## src/rtl/platform_pkg.sv

```systemverilog
// Shared constants and types for the platform field: group geometry, coordinates,
// activation masks and the scroll FSM state encoding.
package platform_pkg;

    localparam int NUM_GROUPS     = 6;
    localparam int GROUP_SIZE     = 15;
    localparam int ROWS_PER_GROUP = 5;
    localparam int COLS           = 3;
    localparam int PLATFORM_H     = 30;
    localparam int RECYCLE_DY     = 948;

    typedef logic signed [10:0] coord_t;
    typedef logic [2:0]         group_idx_t;
    typedef logic [14:0]        mask_t;

    typedef enum logic {
        IDLE   = 1'b0,
        SCROLL = 1'b1
    } scroll_state_t;

    // Lowest set index wins, so the group closest to the start of the field is served first.
    function automatic group_idx_t lowest_set(input logic [NUM_GROUPS-1:0] v);
        group_idx_t idx;
        idx = '0;
        for (int i = NUM_GROUPS - 1; i >= 0; i--) begin
            if (v[i]) idx = group_idx_t'(i);
        end
        return idx;
    endfunction

endpackage

```

## src/rtl/platform_mask_shaper.sv

```systemverilog
// Turns raw LFSR bits into a playable activation mask: optionally at least one
// platform per 3-wide row, and never an entirely empty group.
module platform_mask_shaper
    import platform_pkg::*;
#(
    parameter int MIN_ONE_PER_ROW = 1
) (
    input  mask_t raw_i,
    output mask_t mask_o
);

    always_comb begin
        mask_o = raw_i;
        if (MIN_ONE_PER_ROW != 0) begin
            for (int r = 0; r < ROWS_PER_GROUP; r++) begin
                // The middle column is the safest landing spot for an otherwise empty row.
                if (raw_i[COLS*r +: COLS] == 3'b000) mask_o[COLS*r + 1] = 1'b1;
            end
        end
        if (mask_o == '0) mask_o[GROUP_SIZE-1] = 1'b1;
    end

endmodule

```

## src/rtl/platform_scroll_scheduler.sv

```systemverilog
// Frame-level sequencer for the platform field: scrolls after qualifying landings,
// keeps the height score, and issues per-group recycle requests to storage.
module platform_scroll_scheduler
    import platform_pkg::*;
#(
    parameter int SCROLL_FRAMES   = 16,
    parameter int STEP            = 12,
    parameter int SCROLL_LINE     = 400,
    parameter int EARTH           = 480,
    parameter int MIN_ONE_PER_ROW = 1
) (
    input  logic                  clk,
    input  logic                  rst,
    input  logic                  frame_tick,
    input  logic                  landing,
    input  logic [9:0]            doodle_y,
    input  coord_t                group_top_y [NUM_GROUPS],
    input  logic [14:0]           rand_bits,
    output logic                  scroll_en,
    output logic [4:0]            scroll_dy,
    output logic                  recycle_valid,
    output group_idx_t            recycle_group,
    output mask_t                 recycle_mask,
    input  logic                  recycle_ready,
    output logic                  busy,
    output logic [19:0]           height_score,
    output scroll_state_t         dbg_state,
    output logic [NUM_GROUPS-1:0] dbg_pending
);

    localparam int               FL_W        = $clog2(SCROLL_FRAMES + 1);
    localparam logic [FL_W-1:0]  FRAMES_INIT = FL_W'(SCROLL_FRAMES);
    localparam logic [FL_W-1:0]  FRAMES_ONE  = FL_W'(1);
    localparam logic [9:0]       LINE_Y      = 10'(SCROLL_LINE);
    localparam coord_t           EARTH_Y     = coord_t'(EARTH);
    localparam logic [19:0]      STEP_H      = 20'(STEP);
    localparam logic [19:0]      HEIGHT_MAX  = '1;

    scroll_state_t         state_q, state_d;
    logic [FL_W-1:0]       frames_left_q, frames_left_d;
    logic [19:0]           height_q, height_d;
    logic [NUM_GROUPS-1:0] pending_q, pending_d;
    logic [NUM_GROUPS-1:0] snap;
    logic                  valid_q, valid_d;
    group_idx_t            group_q, group_d;
    mask_t                 mask_q, mask_d;
    mask_t                 shaped_mask;
    logic                  land_ok;
    logic                  xfer;

    platform_mask_shaper #(
        .MIN_ONE_PER_ROW(MIN_ONE_PER_ROW)
    ) u_shaper (
        .raw_i (rand_bits),
        .mask_o(shaped_mask)
    );

    assign land_ok = landing && (doodle_y < LINE_Y);

    // Step first, then a same-cycle landing reloads the counter (restart, never accumulate).
    always_comb begin
        state_d       = state_q;
        frames_left_d = frames_left_q;
        height_d      = height_q;
        scroll_en     = 1'b0;
        if (state_q == SCROLL && frame_tick) begin
            scroll_en     = 1'b1;
            frames_left_d = frames_left_q - FRAMES_ONE;
            height_d      = (height_q > HEIGHT_MAX - STEP_H) ? HEIGHT_MAX : height_q + STEP_H;
            if (frames_left_q == FRAMES_ONE) state_d = IDLE;
        end
        if (land_ok) begin
            state_d       = SCROLL;
            frames_left_d = FRAMES_INIT;
        end
    end

    // Handshake: recycle_valid/group/mask are registered and held stable while
    // valid && !ready; a transfer happens on the edge where valid && ready, and
    // valid drops for at least one cycle before the next request.
    assign xfer = valid_q && recycle_ready;

    always_comb begin
        snap = '0;
        for (int g = 0; g < NUM_GROUPS; g++) begin
            snap[g] = (group_top_y[g] >= EARTH_Y);
        end
    end

    always_comb begin
        pending_d = pending_q;
        valid_d   = valid_q;
        group_d   = group_q;
        mask_d    = mask_q;
        if (frame_tick) pending_d = pending_d | snap;
        // Storage only moves the group on this edge, so its fresh snapshot bit is stale.
        if (xfer) begin
            pending_d[group_q] = 1'b0;
            valid_d            = 1'b0;
        end else if (!valid_q && pending_q != '0) begin
            valid_d = 1'b1;
            group_d = lowest_set(pending_q);
            mask_d  = shaped_mask;
        end
    end

    always_ff @(posedge clk) begin
        if (rst) begin
            state_q       <= IDLE;
            frames_left_q <= '0;
            height_q      <= '0;
            pending_q     <= '0;
            valid_q       <= 1'b0;
            group_q       <= '0;
            mask_q        <= '0;
        end else begin
            state_q       <= state_d;
            frames_left_q <= frames_left_d;
            height_q      <= height_d;
            pending_q     <= pending_d;
            valid_q       <= valid_d;
            group_q       <= group_d;
            mask_q        <= mask_d;
        end
    end

    assign scroll_dy     = 5'(STEP);
    assign recycle_valid = valid_q;
    assign recycle_group = group_q;
    assign recycle_mask  = mask_q;
    assign height_score  = height_q;
    assign busy          = (state_q == SCROLL) || (pending_q != '0) || valid_q;
    assign dbg_state     = state_q;
    assign dbg_pending   = pending_q;

endmodule

```

## config.mk

```make
export PLATFORM = asap7
export DESIGN_NAME = platform_scroll_scheduler
export DESIGN_NICKNAME = d
export VERILOG_FILES = /design/src/rtl/platform_pkg.sv /design/src/rtl/platform_mask_shaper.sv /design/src/rtl/platform_scroll_scheduler.sv
export SDC_FILE = /design/constraint.sdc
export NUM_CORES = 1
export LEC_CHECK = 0
export BUFFER_PORTS_ARGS = -buffer_cell BUFx2_ASAP7_75t_R
export CORE_MARGIN = 1.5
export CORE_UTILIZATION = 50
export CORNER = BC
export DETAILED_ROUTE_END_ITERATION = 8
export GPL_TIMING_DRIVEN = 0
export PLACE_DENSITY = 0.94
export SETUP_SLACK_MARGIN = 50.0
export SLEW_MARGIN = 15
export SYNTH_ARGS = -nofsm -noshare
export SYNTH_HDL_FRONTEND = slang
export SYNTH_HIERARCHICAL = 1
export SYNTH_MINIMUM_KEEP_SIZE = 0
export SYNTH_SLANG_ARGS = --single-unit
```

## constraint.sdc

```tcl
# times in ps, capacitances in fF
create_clock -name clk -period 300 [get_ports clk]
set_clock_uncertainty 15 [all_clocks]
set_input_delay 15 -clock clk [delete_from_list [all_inputs] [get_ports clk]]
set_output_delay 15 -clock clk [all_outputs]
set_load 1 [all_outputs]
```

### After elaboration in Yosys (flattened, before gate mapping)

Index checks and enable logic that the tools add are counted.

* flip-flop bits (word level): 51
* logic and storage cells: 69

* add/sub/neg operators: 2
* order comparisons: 10
* equality and inequality tests: 1
* multiplexer cells: 23
* bitwise logic cells: 4
* reductions and logical operators: 21

Operator list (number)
* greater-or-equal comparator 11 x 10 -> 1 bit (second input constant): 6
* adder 20 x 4 -> 20 bit (second input constant): 1
* greater-than comparator 20 bit (second input constant): 1
* two-way mux 20 bit: 1
* two-way mux 3 bit: 6
* logical NOT 15 bit: 1
* logical NOT 3 bit: 5
* two-way mux 6 bit: 2
* two-way mux 1 bit: 11
* < comparator 10 x 9 -> 1 bit (second input constant): 1
* two-way mux 5 bit: 2
* bitwise AND 6 bit: 1
* NOT 6 bit: 1
* bitwise OR 6 bit: 1
* nonzero test 6 bit: 1
* == test 5 x 1 -> 1 bit (second input constant): 1
* logical AND 1 bit: 5
* subtractor 5 x 1 -> 5 bit (second input constant): 1
* < comparator 3 x 4 -> 1 bit (second input constant): 1
* AND reduction 2 bit: 2
* nonzero test 2 bit: 2
* OR reduction 2 bit: 2
* demux 1 bit (select 3 bit): 1
* greater-or-equal comparator 3 x 1 -> 1 bit (second input constant): 1
* 3 further kinds: 4

### Longest topological paths before layout

Gate-level depths: netlist (run 1).

* depth in word-level cells: 7
* mapped depth: 7

### Hierarchy

Netlist (run 1), hierarchy kept.

By module, submodules not included
* platform_scroll_scheduler: times used 1, cells each 294, area an instance 36.348 um^2, seq. area each 14.580 um^2
* platform_mask_shaper: times used 1, cells each 20, area an instance 1.604 um^2, seq. area each 0.000 um^2

### Worst setup path before layout (run 1)

No wires, ideal clock.

* path kind: reg-to-reg
* start point: register height_q[2], in the netlist height_score[2]
* end point: register height_q[19], in the netlist height_score[19]
* library setup time: 15.4 ps
* data arrival time: 183.0 ps
* data required time: 269.6 ps
* path slack: 86.6 ps
* stages on the path, launching flop included: 7
* path buffers: 1
* path through: DFFHQNx1 AND2x4 OR5x1 BUFx6f OR4x1 OA21x2 NOR2x2

* longest elaborated chain between the ends: 2
* elaborated cells on any way between the ends: 3
* classes of those cells: add/sub (1); order compare (1); mux (1)

RTL lines
* start, declared: RTL line platform_scroll_scheduler.sv:41 `logic [19:0] height_q, height_d;`
* start signal, assigned: RTL line platform_scroll_scheduler.sv:119 `height_q <= height_d;`
* adder 20 x 4 -> 20 bit or greater-than comparator 20 bit (tied branches): RTL line platform_scroll_scheduler.sv:69 `height_d = (height_q > HEIGHT_MAX - STEP_H) ? HEIGHT_MAX : height_q + STEP_H;`
* two-way mux 20 bit (*): RTL line platform_scroll_scheduler.sv:69

Mark *: on every way between the ends. The rest lies on a longest branch, timed or not.
A chain may end at the register's enable or synchronous reset.

### Final worst setup path (run 1)

* start point: register height_q[2], in the netlist height_score[2]
* end point: register height_q[18], in the netlist height_score[18]

Same word-level chain as after synthesis.

==> impl_metrics.py, run 1 <==
metrics = {
    "die": {
        "pin_count": 149,
        "rows": 31,
        "core_um2": 72.77,
        "dieHeight_um": 11.71,
        "die-area_um2": 137.2,
        "die_w_um": 11.71,
        "initial_utilization": 0.5215,
    },
    "synth": {
        "ys_warn_count": 33,
        "ys_seq_area_frac": 0.3842,
        "ys.flop_type": "DFFHQNx1",
        "synth_most_common_cell": "INVx1",
        "avgSynthCellArea_um2": 0.1209,
        "synthTopCellsByCount": "INVx1 (63), DFFHQNx1 (50), BUFx2 (25)",
        "yosys.area.top_type": "DFFHQNx1",
        "async_reset_ff_frac": 0,
        "synth_top_area_frac": 0.3842,
        "yosys-top-cells-area": "DFFHQNx1 (38%), OA211x2 (7.4%), INVx1 (7.3%)",
        "synthDistinctLibCells": 29,
        "syn_inst": 314,
        "netlist_area_um2": 37.95,
        "ys_ff_latch": 50,
    },
    "setup_path": {
        "r2r_end": "height_score[18]",
        "critPathKind": "register to register",
        "crit_path_start_kind": "register",
        "rr_startpoint": "height_score[2]",
        "reg2reg_depth": 6,
        "end_kind": "register",
        "rrSetupSlack_ps": 73,
        "arrival_ps": 242,
        "worstPathMaxFanout": 10,
        "cp.required_ps": 315,
    },
    "timing": {
        "fin_crit_sh": 0.7574,
        "finalSetupTns_ps": 0,
        "worst_slew_pin_slew_ps": 48.88,
        "finalSetupViolations": 0,
        "max-slew-margin-rel": 0.8472,
        "fmax_mhz": 4401,
        "finalCriticalPeriod_ps": 227.2,
        "worst_hold_slack_ps": 0.8550,
        "grt_setup_unrepaired": "false",
        "hold_violations": 0,
        "drv_slew": 0,
    },
    "cts": {
        "postCtsSetupBuffers": 0,
        "cts_buffer_depth": 2,
        "cts_tree": "done",
        "cts_max_level": 2,
        "clockRootBuffer": "BUFx2",
        "clk_pin_slew_ps": 33,
        "cts.sinks": 50,
        "clk_latency_ps": 43,
        "cts_buffers": 5,
    },
    "hold_path": {
        "hold_depth": 4,
        "hp-start": "group_top_y[43]",
        "min_to": "dbg_pending[2]",
        "hold_class": "input pin to register",
    },
    "power": {
        "p_sw_mw": 0.1664,
        "p_comb_frac": 0.260,
        "power_density_nw_per_um2": 11630,
        "power_frac_seq": 0.489,
        "pwr-share-clk": 0.251,
        "ir_worst_vdd_v": 0.003544,
        "total_power_mw": 0.6048,
        "intPower_mw": 0.4383,
        "swShare": 0.2751,
        "p_leak_nw": 31.94,
    },
    "final_layout": {
        "drive_gt1_frac": 0.5219,
        "diodes": 0,
        "nNetsFinal": 574,
        "area_growth_pct": 37.07,
    },
    "detailed_routing": {
        "drc": 0,
        "drtPass1Iterations": 3,
        "via_per_inst": 6.018,
        "vias": 3256,
        "routedWlPerCell_um": 1.652,
        "drt-initial-drc-count": 79,
        "drt_wl_total_um": 894,
        "ant_nets": 0,
    },
    "grt": {
        "grt_pass1_vias": 3274,
        "grt_use_total": 0.07820,
        "grt_max_degree": 16,
        "grt_overflow_total": 0,
        "grt_pass1_wl_um": 1439,
    },
    "placed_design": {
        "hpwl_um": 695.2,
        "gp_congestion": 0.5401,
        "port_buffers": 107,
    },
    "status": {
        "status": "complete, no violations",
    },
    "job": {
        "drv_cap": 0,
    },
}
==> placed cells by master, fill, tap and decap left out <==
cell      instances
INVx1            63
AND3x1            9
AND2x2            7
TIEHIx1           2
NOR2x1            8
INVx3             1
OA21x2           10
AOI211x1          4
AOI21x1          16
OR5x1             2
XNOR2x1           3
INVx2             6
OR3x1            17
OA211x2          24
AO21x1            4
BUFx6f            3
AND2x4            1
NOR2x2            1
BUFx12            2
BUFx2           184
OR4x1             9
AND4x1           10
XOR2x2            1
XNOR2x2           9
TIELOx1           3
BUFx3             1
OAI21x1           6
NAND2x1          19
AO221x1           3
AO32x1            1
DFFHQNx1         50
==> worst max-delay path, cell delays in order (launching register included) <==
cell      delay (ps)
DFFHQNx1          51
AND2x4            21
OR5x1             44
BUFx6f            22
OR4x1             33
XNOR2x1           19
AOI21x1            9
==> logic make-up after synthesis <==
kind of cell / synth area share
buffers and inverters: 0.1437
and+or+nand+nor: 0.2032
xor gates and xnor gates: 0.05609
AOI/OAI and AO/OA: 0.2105
DFF: 0.3842
other: 0.002305
==> repair_timing <==
action,4_1_cts,5_1_grt
hold buffers,43,4
endpoints found under the hold margin,30,4
gates resized for setup,0,0
==> through the flow <==
| stage | util | area (um^2) | worst slack (ps) | instances |
|---|---|---|---|---|
| 6_report | 0.7149 | 52.02 | 72.78 | 541 |
| 5_1_grt | 0.7149 | 52.02 | 68.21 | 541 |
| 4_1_cts | 0.7109 | 51.73 | 74.55 | 537 |
| 3_5_place_dp | 0.6554 | 47.69 | 77.52 | 486 |
| 3_3_place_gp | 0.6554 | 47.69 | 80.03 | 486 |
| 2_1_floorplan | - | 38.08 | 86.63 | 317 |
==> metal layers <==
metal / wire length, um / track usage / vias up / share of wire
M7: 0 / 0 / - / 0
M1: - / - / 1333 / -
M5: 46 / 0.02985 / 0 / 0.051
M2: 300 / 0.1480 / 1644 / 0.34
M6: 0 / 0 / 0 / 0
M3: 427 / 0.1618 / 222 / 0.48
M4: 120 / 0.04120 / 57 / 0.13
==> worst max path at each step <==
stage	cells after the start	to	slack (ps)	from
after CTS	7	height_score[17]	75	height_score[2]
after global routing	6	height_score[18]	68	height_score[2]
final	6	height_score[18]	73	height_score[2]
after detailed placement	6	height_score[19]	78	height_score[2]
after global placement	6	height_score[19]	80	height_score[2]
after floorplan	6	height_score[19]	87	height_score[2]
==> state kept, by name, summed over array words and instances (netlist names) <==
name / count
dbg_pending: 6
recycle_mask: 15
height_score: 19
recycle_valid: 1
dbg_state: 1
recycle_group: 3
frames_left_q: 5
==> final cells by class <==
type	instances	area [um^2]
clock inverters	1	0.07290
fillers	379	20.75
multi-input cells	164	17.83
flip-flops and latches	50	14.58
clock buffers	7	0.8311
tie cells	5	0.2187
repair buffers	154	11.23
inverters	69	3.106
plain buffers	29	2.347
well taps	62	1.808
==> power groups by stage <==
stage	combinational [mW]	sequential, mW	clock, mW
final	0.157	0.296	0.152
after detailed placement	0.140	0.305	0
after global placement	0.138	0.305	0
after CTS	0.156	0.296	0.153
after global routing	0.165	0.297	0.160
after floorplan	0.0921	0.303	0
(Power assumes the default switching activity.)
==> run 2, diff against run 1 <==
--- a/config.mk
+++ b/config.mk
@@ -5,13 +5,14 @@
 export SDC_FILE = /design/constraint.sdc
 export NUM_CORES = 1
 export LEC_CHECK = 0
+export ABC_AREA = 1
 export BUFFER_PORTS_ARGS = -buffer_cell BUFx2_ASAP7_75t_R
 export CORE_MARGIN = 1.5
-export CORE_UTILIZATION = 50
+export CORE_UTILIZATION = 49
 export CORNER = BC
 export DETAILED_ROUTE_END_ITERATION = 8
 export GPL_TIMING_DRIVEN = 0
-export PLACE_DENSITY = 0.94
+export PLACE_DENSITY = 0.92
 export SETUP_SLACK_MARGIN = 50.0
 export SLEW_MARGIN = 15
 export SYNTH_ARGS = -nofsm -noshare
==> constraint.sdc (replaced) <==
# times in ps, capacitances in fF
create_clock -name clk -period 230 [get_ports clk]
set_clock_uncertainty 15 [all_clocks]
set_input_delay 11.5 -clock clk [delete_from_list [all_inputs] [get_ports clk]]
set_output_delay 11.5 -clock clk [all_outputs]
set_load 1 [all_outputs]
==> impl_metrics.py, run 2 <==
metrics = {
    "detailed_routing": {
        "drt_wl_total_um": 1208,
        "routedWlPerCell_um": 1.899,
        "via_per_inst": 6.119,
        "dr.max_layer_used": "M5",
        "dr_wl_m3_um": 611,
        "wl_m4_um": 164,
        "ant_nets": 0,
        "wl_m2_um": 379,
        "vias": 3892,
        "drc": 0,
        "drt-initial-drc-count": 53,
        "drtPass1Iterations": 4,
    },
    "synth": {
        "yosys-top-cells-area": "DFFHQNx1 (35%), OA21x2 (12%), INVx1 (6.0%)",
        "ys.flop_type": "DFFHQNx1",
        "synth_top_area_frac": 0.3542,
        "ys_seq_area_frac": 0.3542,
        "ys_ff_latch": 50,
        "netlist_area_um2": 41.16,
        "ys_warn_count": 33,
        "async_reset_ff_frac": 0,
        "synthDistinctLibCells": 28,
        "syn_inst": 347,
        "synth_most_common_cell": "INVx1",
        "synthTopCellsByCount": "INVx1 (56), DFFHQNx1 (50), OA21x2 (47)",
        "yosys.area.top_type": "DFFHQNx1",
        "avgSynthCellArea_um2": 0.1186,
    },
    "die": {
        "initial_utilization": 0.5062,
        "core_um2": 81.31,
        "die-area_um2": 148.0,
        "dieHeight_um": 12.17,
        "die_w_um": 12.17,
        "pin_count": 149,
        "rows": 33,
    },
    "placed_design": {
        "port_buffers": 108,
        "place_area_um2": 51.25,
        "dp.cells": 524,
        "hpwl_um": 758.8,
        "gp_congestion": 0.5533,
    },
    "timing": {
        "finalSetupViolations": 0,
        "drv_slew": 0,
        "max-slew-margin-rel": 0.8437,
        "grt_setup_unrepaired": "true",
        "finalCriticalPeriod_ps": 217.9,
        "hold_violations": 0,
        "finalSetupTns_ps": 0,
        "worst_hold_slack_ps": 4.491,
        "fmax_mhz": 4589,
        "worst_slew_pin_slew_ps": 50.01,
        "fin_crit_sh": 0.9475,
    },
    "grt": {
        "grt_max_degree": 16,
        "grt_overflow_total": 0,
        "grt_pass1_vias": 3947,
        "grt_pass1_wl_um": 1899,
        "grt_use_total": 0.09780,
    },
    "setup_path": {
        "slowest_delay_ps": 44,
        "worst-path-stages": 6,
        "critPathTopFamily": "simple AND/OR/NAND/NOR gates",
        "worst_path_max_delay_cell": "DFFHQNx1",
        "worst-path-buf-inv": 2,
        "crit_path_frequent_cell": "BUFx6f",
        "r2r_end": "recycle_mask[13]",
        "reg2reg_depth": 8,
        "end_kind": "output port",
        "arrival_ps": 191,
        "crit_chain": "AND2x2, AO21x2, NAND2x2, BUFx6f, OR3x4, BUFx6f",
        "cp.required_ps": 204,
        "worstPathMaxFanout": 2,
        "rr_startpoint": "recycle_valid",
        "crit_path_start_kind": "register",
        "critPathKind": "register to output port",
        "rrSetupSlack_ps": 42,
    },
    "power": {
        "power_frac_seq": 0.465,
        "swShare": 0.2971,
        "p_sw_mw": 0.2458,
        "p_leak_nw": 40.15,
        "pwr-share-clk": 0.188,
        "intPower_mw": 0.5814,
        "p_comb_frac": 0.348,
        "power_density_nw_per_um2": 13560,
        "ir_worst_vdd_v": 0.003990,
    },
    "cts": {
        "cts.sinks": 50,
        "clockRootBuffer": "BUFx2",
        "clk_pin_slew_ps": 32,
        "cts_max_level": 2,
        "cts_tree": "done",
        "cts_buffers": 5,
        "cts_buffer_depth": 2,
        "clk_latency_ps": 44,
    },
    "final_layout": {
        "fill_cells": 336,
        "final_cells": 636,
        "ff_latch_area_um2": 14.65,
        "layout_commonest_cell": "BUFx2",
        "mostFrequentLayoutCells": "BUFx2 (205), INVx1 (54), OA21x2 (47), DFFHQNx1 (45), BUFx3 (31)",
        "area_growth_pct": 48.21,
        "nNetsFinal": 665,
        "diodes": 0,
        "multi_input_area_um2": 22.13,
        "drive_gt1_frac": 0.6228,
        "design_area_um2": 61.00,
        "largest_reg_flops": 19,
    },
    "status": {
        "status": "complete, no violations",
    },
    "job": {
        "drv_cap": 0,
    },
    "hold_path": {
        "hp-start": "rand_bits[4]",
        "hold_depth": 6,
        "min_to": "recycle_mask[4]",
        "hold_class": "input pin to register",
    },
}
## run 2: worst max path at each step
stage,from,end,slack (ps)
floorplan,dbg_state,height_score[14],41
global placement,height_score[8],height_score[17],32
detailed placement,height_score[8],height_score[15],29
CTS,dbg_pending[2],busy,14
global route,dbg_pending[2],busy,5
finish,dbg_pending[1],busy,12
## run 2: repair_timing
item                       in CTS  in global routing
setup buffers                  23                  9
gates cloned                    1                  0
gates resized for setup        14                 12
setup endpoints to repair      26                 35
pin swaps                      10                 12
hold endpoints to repair       38                  0
hold buffers                   71                  0
## run 2: cell families (layout without fill, tap and decap cells)
kind of cell	after synthesis	in the layout	synth area share
AOI/OAI and AO/OA	98	98	0.2441
and+or+nand+nor	97	97	0.2434
buffers and inverters	92	312	0.1250
DFF	50	50	0.3542
xor gates and xnor gates	8	8	0.03117
other	2	5	0.002125
## run 2: layout make-up
cell class,instances,area share
Buffer,25,0.03466
Clock buffer,7,0.009082
Clock inverter,1,0.001195
Inverter,67,0.05258
Multi-Input combinational cell,203,0.3628
Sequential cell,50,0.2402
Tap cell,66,0.03155
Tie cell,5,0.003585
Timing Repair Buffer,212,0.2643
## run 2: power by group through the flow
stage | clock, mW | combinational (mW) | sequential [mW]
after floorplan | 0 | 0.158 | 0.395
after global placement | 0 | 0.226 | 0.397
after detailed placement | 0 | 0.229 | 0.397
after CTS | 0.155 | 0.277 | 0.383
after global routing | 0.163 | 0.299 | 0.386
final | 0.155 | 0.288 | 0.384
## run 2: stage by stage
stage	power [mW]	utilization	setup slack [ps]
2_1_floorplan	0.5536	-	41.30
3_3_place_gp	0.6229	0.6303	31.82
3_5_place_dp	0.6255	0.6303	28.80
4_1_cts	0.8150	0.7337	14.04
5_1_grt	0.8475	0.7502	5.452
6_report	0.8273	0.7502	12.07
## run 2: worst min-delay path, delay by kind of cell
| family | cells | cell delay, ps |
|---|---|---|
| AOI/OAI and AO/OA | 2 | 21 |
| buffers and inverters | 4 | 42 |
## run 2: routing by layer
layer  global-route usage  up-vias
M1                      -     1537
M2                 0.1790     2030
M3                 0.2148      269
M4                0.05348       56
M5                0.02643        0
M6                      0        0
M7                      0        -
==> run 3, diff against run 2 <==
--- a/config.mk
+++ b/config.mk
@@ -13,7 +13,6 @@
 export DETAILED_ROUTE_END_ITERATION = 8
 export GPL_TIMING_DRIVEN = 0
 export PLACE_DENSITY = 0.92
-export SETUP_SLACK_MARGIN = 50.0
 export SLEW_MARGIN = 15
 export SYNTH_ARGS = -nofsm -noshare
 export SYNTH_HDL_FRONTEND = slang
==> constraint.sdc (replaced) <==
# times in ps, capacitances in fF
create_clock -name clk -period 229 [get_ports clk]
set_clock_uncertainty 15 [all_clocks]
set_input_delay 11.45 -clock clk [delete_from_list [all_inputs] [get_ports clk]]
set_output_delay 11.45 -clock clk [all_outputs]
set_load 1 [all_outputs]
==> impl_metrics.py, run 3 (synthesized netlist as in run 2, its figures left out) <==
metrics = {
    "hold_path": {
        "min_to": "recycle_mask[0]",
        "hold_class": "input pin to register",
        "hp-start": "rand_bits[0]",
        "hold_depth": 5,
    },
    "final_layout": {
        "ff_latch_area_um2": 14.58,
        "largest_reg_flops": 19,
        "drive_gt1_frac": 0.5640,
        "layout_commonest_cell": "BUFx2",
        "design_area_um2": 57.72,
        "nNetsFinal": 634,
        "mostFrequentLayoutCells": "BUFx2 (207), INVx1 (56), DFFHQNx1 (50), OA21x2 (47), NOR2x1 (25)",
        "area_growth_pct": 40.24,
        "diodes": 0,
        "final_util": 0.7099,
        "final_cells": 605,
        "multi_input_area_um2": 21.35,
        "fill_cells": 384,
    },
    "detailed_routing": {
        "ant_nets": 0,
        "drtPass1Iterations": 3,
        "drt-initial-drc-count": 65,
        "drc": 0,
        "vias": 3674,
        "drt_wl_total_um": 1081,
        "routedWlPerCell_um": 1.787,
        "via_per_inst": 6.073,
    },
    "setup_path": {
        "end_kind": "register",
        "rrSetupSlack_ps": 13,
        "crit_start": "recycle_valid",
        "cp.required_ps": 254,
        "arrival_ps": 241,
        "worstPathMaxFanout": 18,
        "reg2reg_depth": 9,
        "rr_startpoint": "recycle_valid",
        "crit_path_start_kind": "register",
        "critPathKind": "register to register",
        "r2r_end": "recycle_mask[10]",
    },
    "timing": {
        "max-slew-margin-rel": 0.8380,
        "drv_slew": 0,
        "grt_setup_unrepaired": "false",
        "finalSetupViolations": 0,
        "fin_crit_sh": 0.9421,
        "finalWorstSetupSlack_ps": 13.25,
        "worst_slew_pin_slew_ps": 51.84,
        "fmax_mhz": 4635,
        "worst_hold_slack_ps": 2.113,
        "hold_violations": 0,
        "finalCriticalPeriod_ps": 215.7,
        "finalSetupTns_ps": 0,
    },
    "placed_design": {
        "place_area_um2": 51.09,
        "dp.cells": 524,
        "gp_congestion": 0.5448,
        "preCtsSetupSlack_ps": 21.77,
        "port_buffers": 108,
        "hpwl_um": 752.6,
    },
    "die": {
        "dieHeight_um": 12.17,
        "pin_count": 149,
        "rows": 33,
        "die_w_um": 12.17,
        "initial_utilization": 0.5062,
        "core_um2": 81.31,
        "die-area_um2": 148.0,
    },
    "grt": {
        "grt_pass1_vias": 3777,
        "grt_use_total": 0.08923,
        "grt_pass1_wl_um": 1744,
        "grt_overflow_total": 0,
        "grt_max_degree": 19,
    },
    "power": {
        "power_density_nw_per_um2": 15970,
        "p_leak_nw": 35.60,
        "ir_worst_vdd_v": 0.006218,
        "total_power_mw": 0.9215,
    },
    "job": {
        "drv_cap": 0,
    },
    "cts": {
        "clk_latency_ps": 44,
        "cts.sinks": 50,
        "clk_pin_slew_ps": 38,
        "cts_max_level": 2,
        "clockRootBuffer": "BUFx2",
        "cts_tree": "done",
        "cts_buffer_depth": 2,
        "cts_buffers": 5,
    },
    "status": {
        "status": "complete, no violations",
    },
}
-- run 3: cell types whose count changed in the layout (fill, tap and decap cells not counted), moves of 3 or more --
cell	previous run	this run
NOR2x1	22	25
NOR2x2	10	7
NAND2x2	11	5
BUFx3	31	2
NAND2x1	9	15
BUFx6f	7	2
DFFHQNx2	5	0
DFFHQNx1	45	50
-- run 3: how the worst max path moves through the flow --
stage / to / slack (ps) / cells after the start
finish: recycle_mask[10] / 13 / 9
global route: recycle_mask[10] / 9 / 9
CTS: recycle_mask[1] / 16 / 9
detailed placement: height_score[14] / 22 / 7
global placement: height_score[14] / 25 / 7
floorplan: height_score[14] / 34 / 7
-- run 3: worst max-delay path, cell delays in order, from the launching register on --
cell and delay (ps):
DFFHQNx1 43, BUFx6f 18, INVx4 7, AO21x1 18, NAND2x2 8, BUFx3 25, INVx2 20, BUFx3 23
OA21x2 18, BUFx2 12
-- run 3: per-layer routing --
metal,routed length [um],global-route usage,vias up,part of all wire
M5,74,0.03882,0,0.068
M4,122,0.04251,79,0.11
M3,541,0.1901,263,0.50
M1,-,-,1475,-
M2,342,0.1631,1857,0.32
M6,0,0,0,0
M7,0,0,-,0
-- run 3: final cells by class --
class / count / area share
Multi-Input combinational cell: 203 / 0.3698
Timing Repair Buffer: 182 / 0.2301
Clock buffer: 7 / 0.02147
Buffer: 24 / 0.03309
Tap cell: 66 / 0.03334
Sequential cell: 50 / 0.2526
Clock inverter: 1 / 0.001263
Tie cell: 5 / 0.003789
Inverter: 67 / 0.05456
-- run 3: power breakdown --
part / switching, mW / leakage (nW) / internal (mW) / total, mW
combinational: 0.117 / 26.3 / 0.150 / 0.267
clock: 0.119 / 1.18 / 0.150 / 0.268
sequential: 0.0146 / 8.15 / 0.371 / 0.386
-- run 3: repair_timing --
| action | 4_1_cts | 5_1_grt |
|---|---|---|
| setup buffers | 1 | 0 |
| hold buffers | 73 | 0 |
| endpoints found under the setup margin | 1 | 0 |
| hold endpoints to repair | 38 | 0 |
| resized for setup | 0 | 0 |
